==> config.mk <==
export PLATFORM = ihp-sg13g2
export DESIGN_NAME = note_keypad
export DESIGN_NICKNAME = d
export VERILOG_FILES = /design/src/rtl/note_keypad.sv
export SDC_FILE = /design/constraint.sdc
export NUM_CORES = 1
export LEC_CHECK = 0
export ABC_CLOCK_PERIOD_IN_PS = 6910
export BUFFER_PORTS_ARGS = -buffer_cell sg13g2_buf_4
export CORE_MARGIN = 24
export CORE_UTILIZATION = 45
export DETAILED_ROUTE_END_ITERATION = 7
export PLACE_DENSITY_LB_ADDON = 0.12
export SLEW_MARGIN = 20
export SYNTH_ARGS = -nofsm -noshare
export SYNTH_HDL_FRONTEND = slang
export SYNTH_SLANG_ARGS = --single-unit
==> constraint.sdc <==
create_clock -name clk -period 6.91 [get_ports clk]
set_clock_uncertainty 0.2 [all_clocks]
set_input_delay 0.691 -clock clk [delete_from_list [all_inputs] [get_ports clk]]
set_output_delay 0.691 -clock clk [all_outputs]
set_load 0.03 [all_outputs]
==> src/rtl/note_keypad.sv <==
// 4x4 membrane keypad scanner: drives active-low columns, samples synchronized rows,
// debounces whole scans and publishes the accepted key code and its note frequency.
module note_keypad #(
    parameter int unsigned SCAN_DIV = 50000,
    parameter int unsigned DEBOUNCE = 4
) (
    input  logic        clk,
    input  logic        rst,
    input  logic [3:0]  row,
    output logic [3:0]  col,
    output logic [11:0] freq,
    output logic [3:0]  key,
    output logic        key_down,
    output logic        note_on,
    output logic        new_note
);

    localparam int unsigned DivW = (SCAN_DIV > 1) ? $clog2(SCAN_DIV) : 1;
    localparam int unsigned CntW = (DEBOUNCE > 1) ? $clog2(DEBOUNCE) : 1;
    localparam logic [DivW-1:0] DivMax = DivW'(SCAN_DIV - 1);
    localparam logic [CntW-1:0] CntMax = CntW'(DEBOUNCE - 1);

    logic [3:0]      row_meta_q, row_sync_q;
    logic [DivW-1:0] div_q, div_d;
    logic [1:0]      c_q, c_d;
    logic [15:0]     scan_q, scan_d;
    logic [4:0]      prev_q, prev_d;
    logic [CntW-1:0] cnt_q, cnt_d;
    logic [11:0]     freq_q, freq_d;
    logic [3:0]      key_q, key_d;
    logic            down_q, down_d;
    logic            note_q, note_d;
    logic            new_note_q, new_note_d;

    logic       tick, scan_done, accept, raw_valid, raw_is_note;
    logic [3:0] raw_idx;
    logic [4:0] raw_code;

    function automatic logic [11:0] note_freq(input logic [3:0] idx);
        case (idx)
            4'd0:    note_freq = 12'd261;
            4'd1:    note_freq = 12'd277;
            4'd2:    note_freq = 12'd293;
            4'd3:    note_freq = 12'd311;
            4'd4:    note_freq = 12'd330;
            4'd5:    note_freq = 12'd349;
            4'd6:    note_freq = 12'd370;
            4'd7:    note_freq = 12'd392;
            4'd8:    note_freq = 12'd415;
            4'd9:    note_freq = 12'd440;
            4'd10:   note_freq = 12'd466;
            4'd11:   note_freq = 12'd494;
            default: note_freq = 12'd0;
        endcase
    endfunction

    // Two-flop row synchronizer; idle rows read high (pulled up).
    always_ff @(posedge clk or posedge rst) begin
        if (rst) begin
            row_meta_q <= 4'hF;
            row_sync_q <= 4'hF;
        end else begin
            row_meta_q <= row;
            row_sync_q <= row_meta_q;
        end
    end

    // Column divider, column stepping and scan-vector capture.
    always_comb begin
        tick   = (div_q == DivMax);
        div_d  = tick ? '0 : div_q + 1'b1;
        c_d    = tick ? c_q + 2'd1 : c_q;
        scan_d = scan_q;
        if (tick) begin
            scan_d[{c_q, 2'b00} +: 4] = ~row_sync_q;
        end
        scan_done = tick && (c_q == 2'd3);
    end

    // Lowest set scan bit wins, so simultaneous keys still yield a single code.
    always_comb begin
        raw_valid = |scan_d;
        raw_idx   = 4'd0;
        for (int i = 15; i >= 0; i--) begin
            if (scan_d[i]) begin
                raw_idx = 4'(i);
            end
        end
        raw_code    = {raw_valid, raw_idx};
        raw_is_note = raw_valid && (raw_idx < 4'd12);
    end

    // Debounce on whole scans: count consecutive equal raw codes, saturating.
    always_comb begin
        prev_d = prev_q;
        cnt_d  = cnt_q;
        if (scan_done) begin
            prev_d = raw_code;
            if (raw_code == prev_q) begin
                cnt_d = (cnt_q == CntMax) ? cnt_q : cnt_q + 1'b1;
            end else begin
                cnt_d = '0;
            end
        end
        accept = scan_done && (cnt_d == CntMax);
    end

    // Output next-state: update only on acceptance; key holds across release.
    always_comb begin
        freq_d     = freq_q;
        key_d      = key_q;
        down_d     = down_q;
        note_d     = note_q;
        new_note_d = 1'b0;
        if (accept) begin
            if (raw_valid) begin
                key_d      = raw_idx;
                down_d     = 1'b1;
                note_d     = raw_is_note;
                freq_d     = raw_is_note ? note_freq(raw_idx) : 12'd0;
                new_note_d = raw_is_note && (!note_q || (key_q != raw_idx));
            end else begin
                down_d = 1'b0;
                note_d = 1'b0;
                freq_d = 12'd0;
            end
        end
    end

    // State registers; reset discards any partial scan or debounce progress.
    always_ff @(posedge clk or posedge rst) begin
        if (rst) begin
            div_q      <= '0;
            c_q        <= 2'd0;
            scan_q     <= 16'd0;
            prev_q     <= 5'd0;
            cnt_q      <= '0;
            freq_q     <= 12'd0;
            key_q      <= 4'd0;
            down_q     <= 1'b0;
            note_q     <= 1'b0;
            new_note_q <= 1'b0;
        end else begin
            div_q      <= div_d;
            c_q        <= c_d;
            scan_q     <= scan_d;
            prev_q     <= prev_d;
            cnt_q      <= cnt_d;
            freq_q     <= freq_d;
            key_q      <= key_d;
            down_q     <= down_d;
            note_q     <= note_d;
            new_note_q <= new_note_d;
        end
    end

    assign col      = ~(4'b0001 << c_q);
    assign freq     = freq_q;
    assign key      = key_q;
    assign key_down = down_q;
    assign note_on  = note_q;
    assign new_note = new_note_q;

endmodule

==> parameters.txt, run 1 <==
Parameter                              Value

Die
  Cell Rows ... 30
  Overall die area ... 0.02787 mm²
  Die width ... approximately 170 µm
  Initial core utilization ... 47.35%
  Core box area ... between 0.01 and 0.015 mm²
  Number of tapcells ... 0
  Chip Height ... approximately 170 µm
  Total I/O pin count ... 29

Routing
  First drt pass iteration count ... 4
  Drt via density ... 6.286
  DRC violations left ... 0
  Drt initial violations ... 132
  Total length of routed wires ... roughly 11000 µm
  Post-detailed-route count of antenna-violating nets ... 0
  Routed length per instance ... about 27 µm
  Via count ... between 2000 and 3000

Worst setup path
  CP max stage delay ... approximately 0.46 ns
  Register-to-register setup slack ... approximately 3.7 ns
  Critical Path Sink Type ... flop
  Max FO, Critical Path ... 8
  Critical path cell sequence ... nor2b_1, nand4_1, nor4_1, buf_1, mux2_1, a22oi_1, o21ai_1, xor2_1, nand4_1, nor2_2, mux2_1
  Sum of buffers and inverters on the critical path ... 1
  Highest-delay cell along the critical path ... sg13g2_nand4_1
  Data required time of the worst path ... 6.93 ns
  Kind of launch point of the worst setup path ... flop
  Critical path arrival ... approximately 3.3 ns
  Critical path start-end classification ... reg -> reg
  Critical path's top delay family ... simple AND/OR/NAND/NOR gates

STA
  Max_slew headroom ... 79.90%
  Hold slack final ... -0.001322 ns
  Number of max-fanout violations in the final report ... 1
  Crit share post-route ... a little under half
  Fin crit period ... roughly 3.3 ns
  Measured slew at the worst slew-check pin ... slightly above 0.5 ns
  Number of failing hold endpoints at the final stage ... 1
  Achievable Freq ... about 300 MHz
  RSZ-0062 raised after global routing ... no
  Number of setup violations in the final report ... 0
  Aggregate negative setup slack ... 0 ns
  Count of final max-slew check failures ... 0

Min path
  Classification of the worst-slack hold path ... reg -> reg

Power
  Total internal power ... between 0.0006 and 0.0007 W
  Static leakage ... between 400 and 500 nW
  Switching power as a share of total power ... between 10 and 15%
  Areal power density over the cells ... around 110 mW/mm²
  Combinational share of power ... between 1.5 and 2%
  Power dissipated by switching net loads ... 0.0001121 W
  Sequential fraction of design power ... a little under two thirds
  Clock power share ... between 30% and 40%
  Worst supply voltage drop on vdd ... 0.001528 V

Clock tree
  Post-cts hold buffer count ... 3
  Clock latency on the worst-skew pair ... ~0.33 ns
  Maximum root-to-sink buffer count ... 2
  Count of buffers added by post-CTS timing repair for setup ... 0
  TritonCTS clock tree ... done
  Cells resized by post-CTS repair ... 0
  Inserted Clock Buffers ... 17
  Clock slew at reported path FFs ... around 0.030 ns
  Clk Tree Root Cell ... sg13g2_buf_4
  TritonCTS Sinks ... 64
  Number of levels in the clock H-tree ... 4

Placed design
  Placed insts ... about 410
  RD Place Congestion ... 0.4811
  Quantity of I/O buffers inserted on ports ... 25
  DP Wirelength ... 8762 µm

Layout
  Filler cell count in the final layout ... approximately 740
  Count of nets after finishing ... roughly 430
  Fraction of layout cells with a size suffix above 1 ... a little under an eighth
  Antenna diode count ... 0
  Post-route non-filler standard cell count ... around 430
  Layout overhead on the synthesized area ... 12.80%
  Commonest non-fill, non-tap cells in the layout ... sg13g2_dfrbpq_1, sg13g2_nand2_1, sg13g2_mux2_1
  Commonest non-fill, non-tap cell in the layout ... sg13g2_dfrbpq_1

GRT
  Global route total overflow ... 0
  GRT Total Usage ... approximately 5.8%
  Initial antenna violation count ... 0
  Via count of the first global-routing pass ... approximately 2800
  First-pass GRT wire length ... ~19000 µm
  Largest net degree at the start of global routing ... 17

Logic synthesis
  Post-synthesis cell type with the largest combined area ... sg13g2_dfrbpq_1
  Post-synthesis cell count ... between 300 and 400
  Yosys warns ... 1
  Sequential area share after synthesis ... between 40% and 50%
  Cell area after synthesis ... 0.006367 mm²
  #FFs+latches synth ... 64
  Distinct cell type count after synthesis ... 34
  Post-synthesis area per instance ... 16.89 µm²
  Area fraction of the dominant cell type after synthesis ... between 40% and 50%
  Top post-synthesis cells by area ... sg13g2_dfrbpq_1, sg13g2_mux2_1, sg13g2_nand2_1, sg13g2_o21ai_1, sg13g2_nor2_1

Status
  Violations in the final reports ... negative hold slack, max-fanout violations
  Result of the run ... finished, violations left

Run
  Maximum Capacitance Violations ... 0
## cells in the mapped netlist
cell type	number
sg13g2_nor4_2	1
sg13g2_and4_1	2
sg13g2_nor2b_1	8
sg13g2_nand3b_1	3
sg13g2_xor2_1	8
sg13g2_nor4_1	9
sg13g2_nand2_1	37
sg13g2_and3_1	2
sg13g2_and4_2	1
sg13g2_nor3_1	10
sg13g2_dfrbpq_1	64
sg13g2_o21ai_1	22
sg13g2_a21oi_1	21
sg13g2_buf_2	6
sg13g2_buf_1	11
sg13g2_a22oi_1	4
sg13g2_and2_1	14
sg13g2_nand3_1	8
sg13g2_mux2_1	36
sg13g2_nor2_2	1
sg13g2_inv_1	23
sg13g2_xnor2_1	13
sg13g2_nor3_2	3
sg13g2_or4_1	4
sg13g2_or3_1	2
sg13g2_or2_1	12
sg13g2_buf_4	1
sg13g2_nand2b_1	7
sg13g2_and2_2	1
sg13g2_nor2_1	27
sg13g2_a221oi_1	2
sg13g2_tielo	1
sg13g2_nand4_1	10
sg13g2_a21o_1	3
## cell families after synthesis
family / share of synthesized area (%)
simple gates: 23.43
flops: 49.25
compound gates: 7.863
buf+inv: 4.303
mux: 10.26
xor+xnor: 4.788
other cells: 0.1140
## metal layers
metal / vias to the layer above / track usage (%) / routed length, µm
Metal1: 1432 / - / -
Metal4: 2 / 0 / 180
Metal5: - / 0 / 18
Metal2: 1197 / 14.64 / 5985
Metal3: 47 / 9.324 / 5158
## flip-flops by register name, summed over array words and instances, names as in the netlist, 2 cells and up
name / count
c_q: 2
cnt_q: 2
div_q: 16
freq: 8
key: 4
prev_q: 5
row_meta_q: 4
row_sync_q: 4
scan_q: 16
## metrics by stage
stage | setup slack (ns) | hold WS (ns) | area (µm²) | power, W | utilization [%]
6_report | 3.654 | -0.001322 | 7181 | 0.0007900 | 53.41
5_1_grt | 3.323 | 0.01131 | 7181 | 0.0008123 | 53.41
4_1_cts | 3.629 | 0.001912 | 7181 | 0.0007944 | 53.41
3_5_place_dp | 3.646 | -0.01523 | 6741 | 0.0005170 | 50.14
3_3_place_gp | 3.791 | -0.01563 | 6741 | 0.0005167 | 50.14
2_1_floorplan | 4.537 | -0.01642 | 6381 | 0.0005124 | -
## final cells by class
class	instances	area, µm²	share of cell area (%)
clock buffer	17	391.9	5.457
multi-input combinational	271	2950	41.08
inverter	23	125.2	1.743
tie	3	21.77	0.3032
timing repair buffer	48	557.0	7.756
sequential	64	3135	43.66
## final timing paths
path,cells after the start,from,end
setup / recovery,11,div_q[6]$_DFF_PP0_,key[2]$_DFFE_PP0P_
hold / removal,0,row_meta_q[0]$_DFF_PP1_,row_sync_q[0]$_DFF_PP1_
setup reg to reg,11,div_q[6]$_DFF_PP0_,key[2]$_DFFE_PP0P_
hold reg to reg,0,row_meta_q[0]$_DFF_PP1_,row_sync_q[0]$_DFF_PP1_
max in group asynchronous,6,rst,scan_q[13]$_DFF_PP0_
min in group asynchronous,2,rst,prev_q[4]$_DFFE_PP0P_
## power groups by stage
stage / clock network, W / registers [W] / logic (W)
2_1_floorplan: 0 / 0.000506 / 0.00000691
3_5_place_dp: 0 / 0.000505 / 0.0000117
4_1_cts: 0.000281 / 0.000500 / 0.0000128
6_report: 0.000277 / 0.000500 / 0.0000127
5_1_grt: 0.000298 / 0.000500 / 0.0000142
3_3_place_gp: 0 / 0.000505 / 0.0000115
Power figures use the tool's default switching activity.
==> inputs of run 2 (changes only) <==
ABC_CLOCK_PERIOD_IN_PS = 2750   (was 6910)
clock period = 2.75 ns   (was 6.91 ns; I/O delays follow)
==> parameters.txt, run 2 (synthesis results as in run 1) <==
Parameter                              Value

Layout
  Filler cell count in the final layout ... between 700 and 800
  Post-route non-filler standard cell count ... between 400 and 500
  Commonest non-fill, non-tap cells in the layout ... sg13g2_dfrbpq_1, sg13g2_nand2_1, sg13g2_mux2_1
  Antenna diode count ... 0
  Fraction of layout cells with a size suffix above 1 ... 11.29%
  Commonest non-fill, non-tap cell in the layout ... sg13g2_dfrbpq_1
  Count of nets after finishing ... between 400 and 500
  Final design utilization ... ~55%
  Layout overhead on the synthesized area ... 15.42%

Die
  Initial core utilization ... roughly 47%
  Die width ... 166.9 µm
  Core box area ... between 0.01 and 0.015 mm²
  Number of tapcells ... 0
  Cell Rows ... 30
  Total I/O pin count ... 29
  Overall die area ... about 0.028 mm²
  Chip Height ... between 150 and 200 µm

Worst setup path
  Data required time of the worst path ... around 2.8 ns
  Critical path cell sequence ... and4_2, nand4_1, buf_1, nor3_2, mux2_1, or4_1, nand3_1, and4_1, nand4_1, buf_1, a221oi_1, a21oi_1
  Kind of launch point of the worst setup path ... flop
  Max FO, Critical Path ... 7
  Critical path arrival ... approximately 2.6 ns
  Critical path start-end classification ... reg -> reg
  CP max stage delay ... approximately 0.26 ns
  Highest-delay cell along the critical path ... sg13g2_mux2_1
  Critical path's top delay family ... simple AND/OR/NAND/NOR gates
  Critical Path Sink Type ... flop
  Sum of buffers and inverters on the critical path ... 2

Clock tree
  Number of levels in the clock H-tree ... 4
  Clock latency on the worst-skew pair ... between 0.3 and 0.4 ns
  Clk Tree Root Cell ... sg13g2_buf_4
  Maximum root-to-sink buffer count ... 2
  TritonCTS Sinks ... 64
  Inserted Clock Buffers ... 17
  Clock slew at reported path FFs ... around 0.030 ns
  TritonCTS clock tree ... done

Routing
  Post-detailed-route count of antenna-violating nets ... 0
  First drt pass iteration count ... 4
  Routed length per instance ... 26.40 µm
  Drt initial violations ... around 130
  Metal3 layer wire length in the routed design ... between 5000 and 6000 µm
  Total length of routed wires ... approximately 12000 µm
  DRC violations left ... 0
  Via count ... between 2000 and 3000
  Total length of routed Metal4 wires ... ~290 µm
  Metal2 wire length ... 5886 µm
  Drt via density ... ~6.2

GRT
  Initial antenna violation count ... 0
  Largest net degree at the start of global routing ... 17
  Via count of the first global-routing pass ... about 3000
  First-pass GRT wire length ... ~19000 µm
  Global route total overflow ... 0
  GRT Total Usage ... under 10%

STA
  Max_slew headroom ... between 70 and 80%
  Setup ws final ... around 0.16 ns
  Number of failing hold endpoints at the final stage ... 0
  Achievable Freq ... slightly below 400 MHz
  Measured slew at the worst slew-check pin ... between 0.5 and 0.6 ns
  Number of setup violations in the final report ... 0
  Count of final max-slew check failures ... 0
  Aggregate negative setup slack ... 0 ns
  Number of max-fanout violations in the final report ... 1
  Crit share post-route ... between 90% and 100%
  RSZ-0062 raised after global routing ... no
  Fin crit period ... 2.587 ns

Power
  Static leakage ... around 420 nW
  Areal power density over the cells ... 269.6 mW/mm²
  Worst supply voltage drop on vdd ... ~0.012 V

Placed design
  Placed insts ... roughly 420
  DP Wirelength ... slightly above 9000 µm
  Quantity of I/O buffers inserted on ports ... 25
  Worst setup slack after placement ... 0.1353 ns
  RD Place Congestion ... about 0.48

Status
  Violations in the final reports ... max-fanout violations
  Result of the run ... finished, violations left

Run
  Maximum Capacitance Violations ... 0

Min path
  Classification of the worst-slack hold path ... reg -> reg
==> run 2: routing by layer <==
metal / global-route usage (%) / up-vias / part of all wire, %
Metal4: 0 / 0 / 2.5
Metal5: 0 / - / 0
Metal2: 14.33 / 1256 / 50
Metal3: 10.03 / 41 / 47
Metal1: - / 1467 / -
==> run 2: area by class of cell <==
type | count | area (µm²) | share of cell area (%)
tie | 3 | 21.77 | 0.2963
inverter | 23 | 125.2 | 1.704
timing repair buffer | 65 | 716.7 | 9.753
multi-input combinational | 271 | 2957 | 40.25
clock buffer | 17 | 391.9 | 5.333
sequential | 64 | 3135 | 42.67
==> run 2: final timing paths <==
| check | startpoint | endpoint | slack, ns | cells past startpoint |
|---|---|---|---|---|
| worst max register to register | div_q[1]$_DFF_PP0_ | freq[5]$_DFFE_PP0P_ | 0.16 | 12 |
| max in group asynchronous | rst | row_meta_q[2]$_DFF_PP1_ | 1.67 | 5 |
| min in group asynchronous | rst | key[2]$_DFFE_PP0P_ | 0.02 | 2 |
| worst min register to register | row_meta_q[0]$_DFF_PP1_ | row_sync_q[0]$_DFF_PP1_ | 0.0005 | 0 |
| worst min-delay path | row_meta_q[0]$_DFF_PP1_ | row_sync_q[0]$_DFF_PP1_ | 0.0005 | 0 |
| worst max-delay path | div_q[1]$_DFF_PP0_ | freq[5]$_DFFE_PP0P_ | 0.16 | 12 |
==> run 2: through the flow <==
step	hold WS [ns]	instance area, µm²	power [W]
after global placement	-0.01615	6835	0.001299
final	0.0005165	7348	0.001981
after detailed placement	-0.01578	6835	0.001299
after CTS	0.002909	7341	0.001999
after global routing	0.003776	7348	0.002041
after floorplan	-0.01642	6381	0.001288
==> run 2: worst reg2reg max path, stage delays in order, from the launching register on <==
cell and delay (ns):
sg13g2_dfrbpq_1 0.23, sg13g2_and4_2 0.24, sg13g2_nand4_1 0.13, sg13g2_buf_1 0.17, sg13g2_nor3_2 0.20, sg13g2_mux2_1 0.26
sg13g2_or4_1 0.20, sg13g2_nand3_1 0.07, sg13g2_and4_1 0.15, sg13g2_nand4_1 0.20, sg13g2_buf_1 0.20, sg13g2_a221oi_1 0.17
sg13g2_a21oi_1 0.06
==> run 2: timing repair <==
item,CTS,global route
endpoints found under the hold margin,7,0
hold buffers,7,0
gates resized for setup,0,1
setup buffers,0,0
endpoints found under the setup margin,0,1
==> run 2: where the power goes <==
| group | internal [W] | switching, W |
|---|---|---|
| combinational | 0.0000135 | 0.0000215 |
| clock | 0.000438 | 0.000250 |
| sequential | 0.00125 | 0.00000372 |
==> inputs of run 3 (changes only) <==
--- a/config.mk
+++ b/config.mk
@@ -6,5 +6,6 @@
 export NUM_CORES = 1
 export LEC_CHECK = 0
-export ABC_CLOCK_PERIOD_IN_PS = 2750
+export ABC_AREA = 1
+export ABC_CLOCK_PERIOD_IN_PS = 3300
 export BUFFER_PORTS_ARGS = -buffer_cell sg13g2_buf_4
 export CORE_MARGIN = 24
==> constraint.sdc (replaced) <==
create_clock -name clk -period 3.3 [get_ports clk]
set_clock_uncertainty 0.2 [all_clocks]
set_input_delay 0.33 -clock clk [delete_from_list [all_inputs] [get_ports clk]]
set_output_delay 0.33 -clock clk [all_outputs]
set_load 0.05 [all_outputs]
==> parameters.txt, run 3 <==
Parameter                              Value

Status
  Result of the run ... finished, violations left
  Violations in the final reports ... max-fanout violations

Layout
  Layout overhead on the synthesized area ... 17.87%
  Count of nets after finishing ... 438
  Filler cell count in the final layout ... ~650
  Post-route non-filler standard cell count ... 430
  Commonest non-fill, non-tap cell in the layout ... sg13g2_nand2_1
  Antenna diode count ... 0
  Fraction of layout cells with a size suffix above 1 ... 13.95%
  Commonest non-fill, non-tap cells in the layout ... sg13g2_nand2_1, sg13g2_dfrbpq_1, sg13g2_inv_1
  Area of combinational cells with multiple inputs ... roughly 0.0020 mm²
  Storage element area ... 0.003135 mm²

Logic synthesis
  Yosys warns ... 1
  Post-synthesis area per instance ... 15.36 µm²
  Top flip-flop cell by instance count after synthesis ... sg13g2_dfrbpq_1
  Sequential area share after synthesis ... a little under three fifths
  Area fraction of the dominant cell type after synthesis ... between 50% and 60%
  Post-synthesis cell count ... 363
  Distinct cell type count after synthesis ... 26
  #FFs+latches synth ... between 60 and 70
  Cell area after synthesis ... 0.005576 mm²
  Most common library cells after synthesis ... sg13g2_nand2_1, sg13g2_dfrbpq_1, sg13g2_inv_1, sg13g2_nor2_1, sg13g2_a21oi_1
  Cell with the most instances after synthesis ... sg13g2_nand2_1
  Post-synthesis cell type with the largest combined area ... sg13g2_dfrbpq_1
  Top post-synthesis cells by area ... sg13g2_dfrbpq_1, sg13g2_nand2_1, sg13g2_nor2_1, sg13g2_inv_1, sg13g2_a21oi_1

Worst setup path
  Number of cells on the worst reg-to-reg path ... 18
  Critical path start-end classification ... reg -> reg
  Kind of launch point of the worst setup path ... flop
  Critical Path Sink Type ... flop
  Critical path arrival ... ~3 ns
  Max FO, Critical Path ... 8
  Data required time of the worst path ... between 3 and 4 ns

STA
  Number of max-fanout violations in the final report ... 1
  Measured slew at the worst slew-check pin ... 0.3116 ns
  Fin crit period ... 2.968 ns
  Count of final max-slew check failures ... 0
  Number of failing hold endpoints at the final stage ... 0
  Aggregate negative setup slack ... 0 ns
  Setup ws final ... 0.3324 ns
  Max_slew headroom ... between 80% and 90%
  RSZ-0062 raised after global routing ... no
  Achievable Freq ... 337.0 MHz
  Number of setup violations in the final report ... 0
  Crit share post-route ... 89.93%

Routing
  Drt via density ... between 5 and 6
  Via count ... 2360
  Total length of routed wires ... between 8000 and 9000 µm
  Drt initial violations ... ~140
  Post-detailed-route count of antenna-violating nets ... 0
  DRC violations left ... 0
  First drt pass iteration count ... 4
  Routed length per instance ... 20.56 µm

Clock tree
  TritonCTS Sinks ... between 60 and 70
  TritonCTS clock tree ... done
  Clock slew at reported path FFs ... roughly 0.03 ns
  Clock latency on the worst-skew pair ... about 0.33 ns
  Inserted Clock Buffers ... 17
  Maximum root-to-sink buffer count ... 2
  Clk Tree Root Cell ... sg13g2_buf_4
  Number of levels in the clock H-tree ... 4

Run
  Maximum Capacitance Violations ... 0

Die
  Cell Rows ... 28
  Number of tapcells ... 0
  Initial core utilization ... 47.51%
  Core box area ... about 0.012 mm²
  Total I/O pin count ... 29
  Chip Height ... ~160 µm
  Die width ... about 160 µm
  Overall die area ... around 0.025 mm²

GRT
  Global route total overflow ... 0
  Largest net degree at the start of global routing ... 17
  Via count of the first global-routing pass ... about 2500
  Initial antenna violation count ... 0
  First-pass GRT wire length ... about 15000 µm
  GRT Total Usage ... 5.071%

Min path
  Classification of the worst-slack hold path ... in -> async

Placed design
  Quantity of I/O buffers inserted on ports ... 25
  Worst setup slack after placement ... around 0.24 ns
  Placed insts ... approximately 400
  RD Place Congestion ... 0.4835
  DP Wirelength ... approximately 6800 µm

Power
  Total internal power ... 0.001420 W
  Combinational share of power ... under 10%
  Switching power as a share of total power ... between 10% and 20%
  Areal power density over the cells ... ~250 mW/mm²
  Worst supply voltage drop on vdd ... roughly 0.0017 V
  Power dissipated by switching net loads ... roughly 0.00022 W
  Tot Pwr ... approximately 0.0016 W
  Static leakage ... 359.3 nW
  Sequential fraction of design power ... between 60 and 70%
  Clock power share ... about a third
run 3: cell types whose count changed in the layout (fill, tap and decap cells not counted), moves of 6 or more:
cell            change
sg13g2_inv_1       +38
sg13g2_nand4_1      -8
sg13g2_or2_1       -11
sg13g2_nor2_1      +23
sg13g2_buf_1       -12
sg13g2_mux2_1      -36
sg13g2_and2_1      -13
sg13g2_o21ai_1      -6
sg13g2_nor4_1       -9
sg13g2_a21oi_1      +8
sg13g2_nand2_2      +6
sg13g2_nand2_1     +30
run 3: path summary, 6_finish.rpt:
kind                                         start                       to  slack [ns]
worst max-delay path            div_q[0]$_DFF_PP0_      freq[1]$_DFFE_PP0P_        0.33
worst min-delay path                           rst       div_q[4]$_DFF_PP0_        0.04
worst max register to register  div_q[0]$_DFF_PP0_      freq[1]$_DFFE_PP0P_        0.33
min in group clk                div_q[2]$_DFF_PP0_       div_q[2]$_DFF_PP0_        0.08
max in group asynchronous                      rst  row_sync_q[0]$_DFF_PP1_        2.14
worst min register to register  div_q[2]$_DFF_PP0_       div_q[2]$_DFF_PP0_        0.08
run 3: kinds of logic (layout without fill, tap and decap cells):
group,count (synthesis),count (layout),synth area share [%]
DFF,64,64,56.23
and+or+nand+nor,163,163,23.72
xor gates and xnor gates,16,16,4.165
buffers and inverters,69,134,7.420
AOI/OAI and AO/OA,50,50,8.328
other,1,3,0.1302
run 3: power groups by stage:
stage	clock network (W)	registers, W	logic [W]
6_report	0.000570	0.00105	0.0000268
2_1_floorplan	0	0.00106	0.0000126
3_3_place_gp	0	0.00106	0.0000213
4_1_cts	0.000581	0.00105	0.0000271
5_1_grt	0.000619	0.00105	0.0000296
3_5_place_dp	0	0.00106	0.0000214
run 3: routing by layer:
layer / vias to the layer above / track usage, % / wire length, µm / part of all wire, %
Metal1: 1310 / - / - / -
Metal2: 1034 / 12.36 / 4670 / 53
Metal3: 16 / 8.357 / 4128 / 47
Metal4: 0 / 0 / 41 / 0.46
Metal5: - / 0 / 0 / 0
run 3: worst max-delay path, cell delays in order (launching register included):
cell and delay [ns]:
sg13g2_dfrbpq_1 0.21, sg13g2_nand2_2 0.08, sg13g2_nor3_2 0.16, sg13g2_nand3_1 0.11
sg13g2_buf_1 0.18, sg13g2_nor3_2 0.24, sg13g2_a21oi_1 0.17, sg13g2_nor2_1 0.13
sg13g2_nand2_1 0.11, sg13g2_nor2_1 0.10, sg13g2_inv_1 0.07, sg13g2_nor2_1 0.14
sg13g2_xnor2_1 0.11, sg13g2_nor4_2 0.14, sg13g2_nand3_1 0.22, sg13g2_nor2_2 0.15
sg13g2_nand2_2 0.08, sg13g2_buf_1 0.14, sg13g2_o21ai_1 0.11
run 3: layout make-up:
type / count / share of cell area [%]
inverter: 62 / 5.163
timing repair buffer: 55 / 10.05
multi-input combinational: 229 / 30.78
sequential: 64 / 47.71
tie: 3 / 0.3313
clock buffer: 17 / 5.964
run 3: repair_timing:
item | 4_1_cts | 5_1_grt
setup buffers | 0 | 2
hold buffers | 8 | 0
hold endpoints to repair | 8 | 0
gates resized for setup | 0 | 1
endpoints found under the setup margin | 0 | 6
run 3: stage by stage:
| step | util [%] | hold WS [ns] | cell area, µm² |
|---|---|---|---|
| finish | 56.00 | 0.03995 | 6572 |
| global route | 56.00 | 0.03262 | 6572 |
| CTS | 55.78 | 0.03354 | 6546 |
| detailed placement | 51.33 | -0.01379 | 6024 |
| global placement | 51.33 | -0.01585 | 6024 |
| floorplan | - | -0.01642 | 5590 |
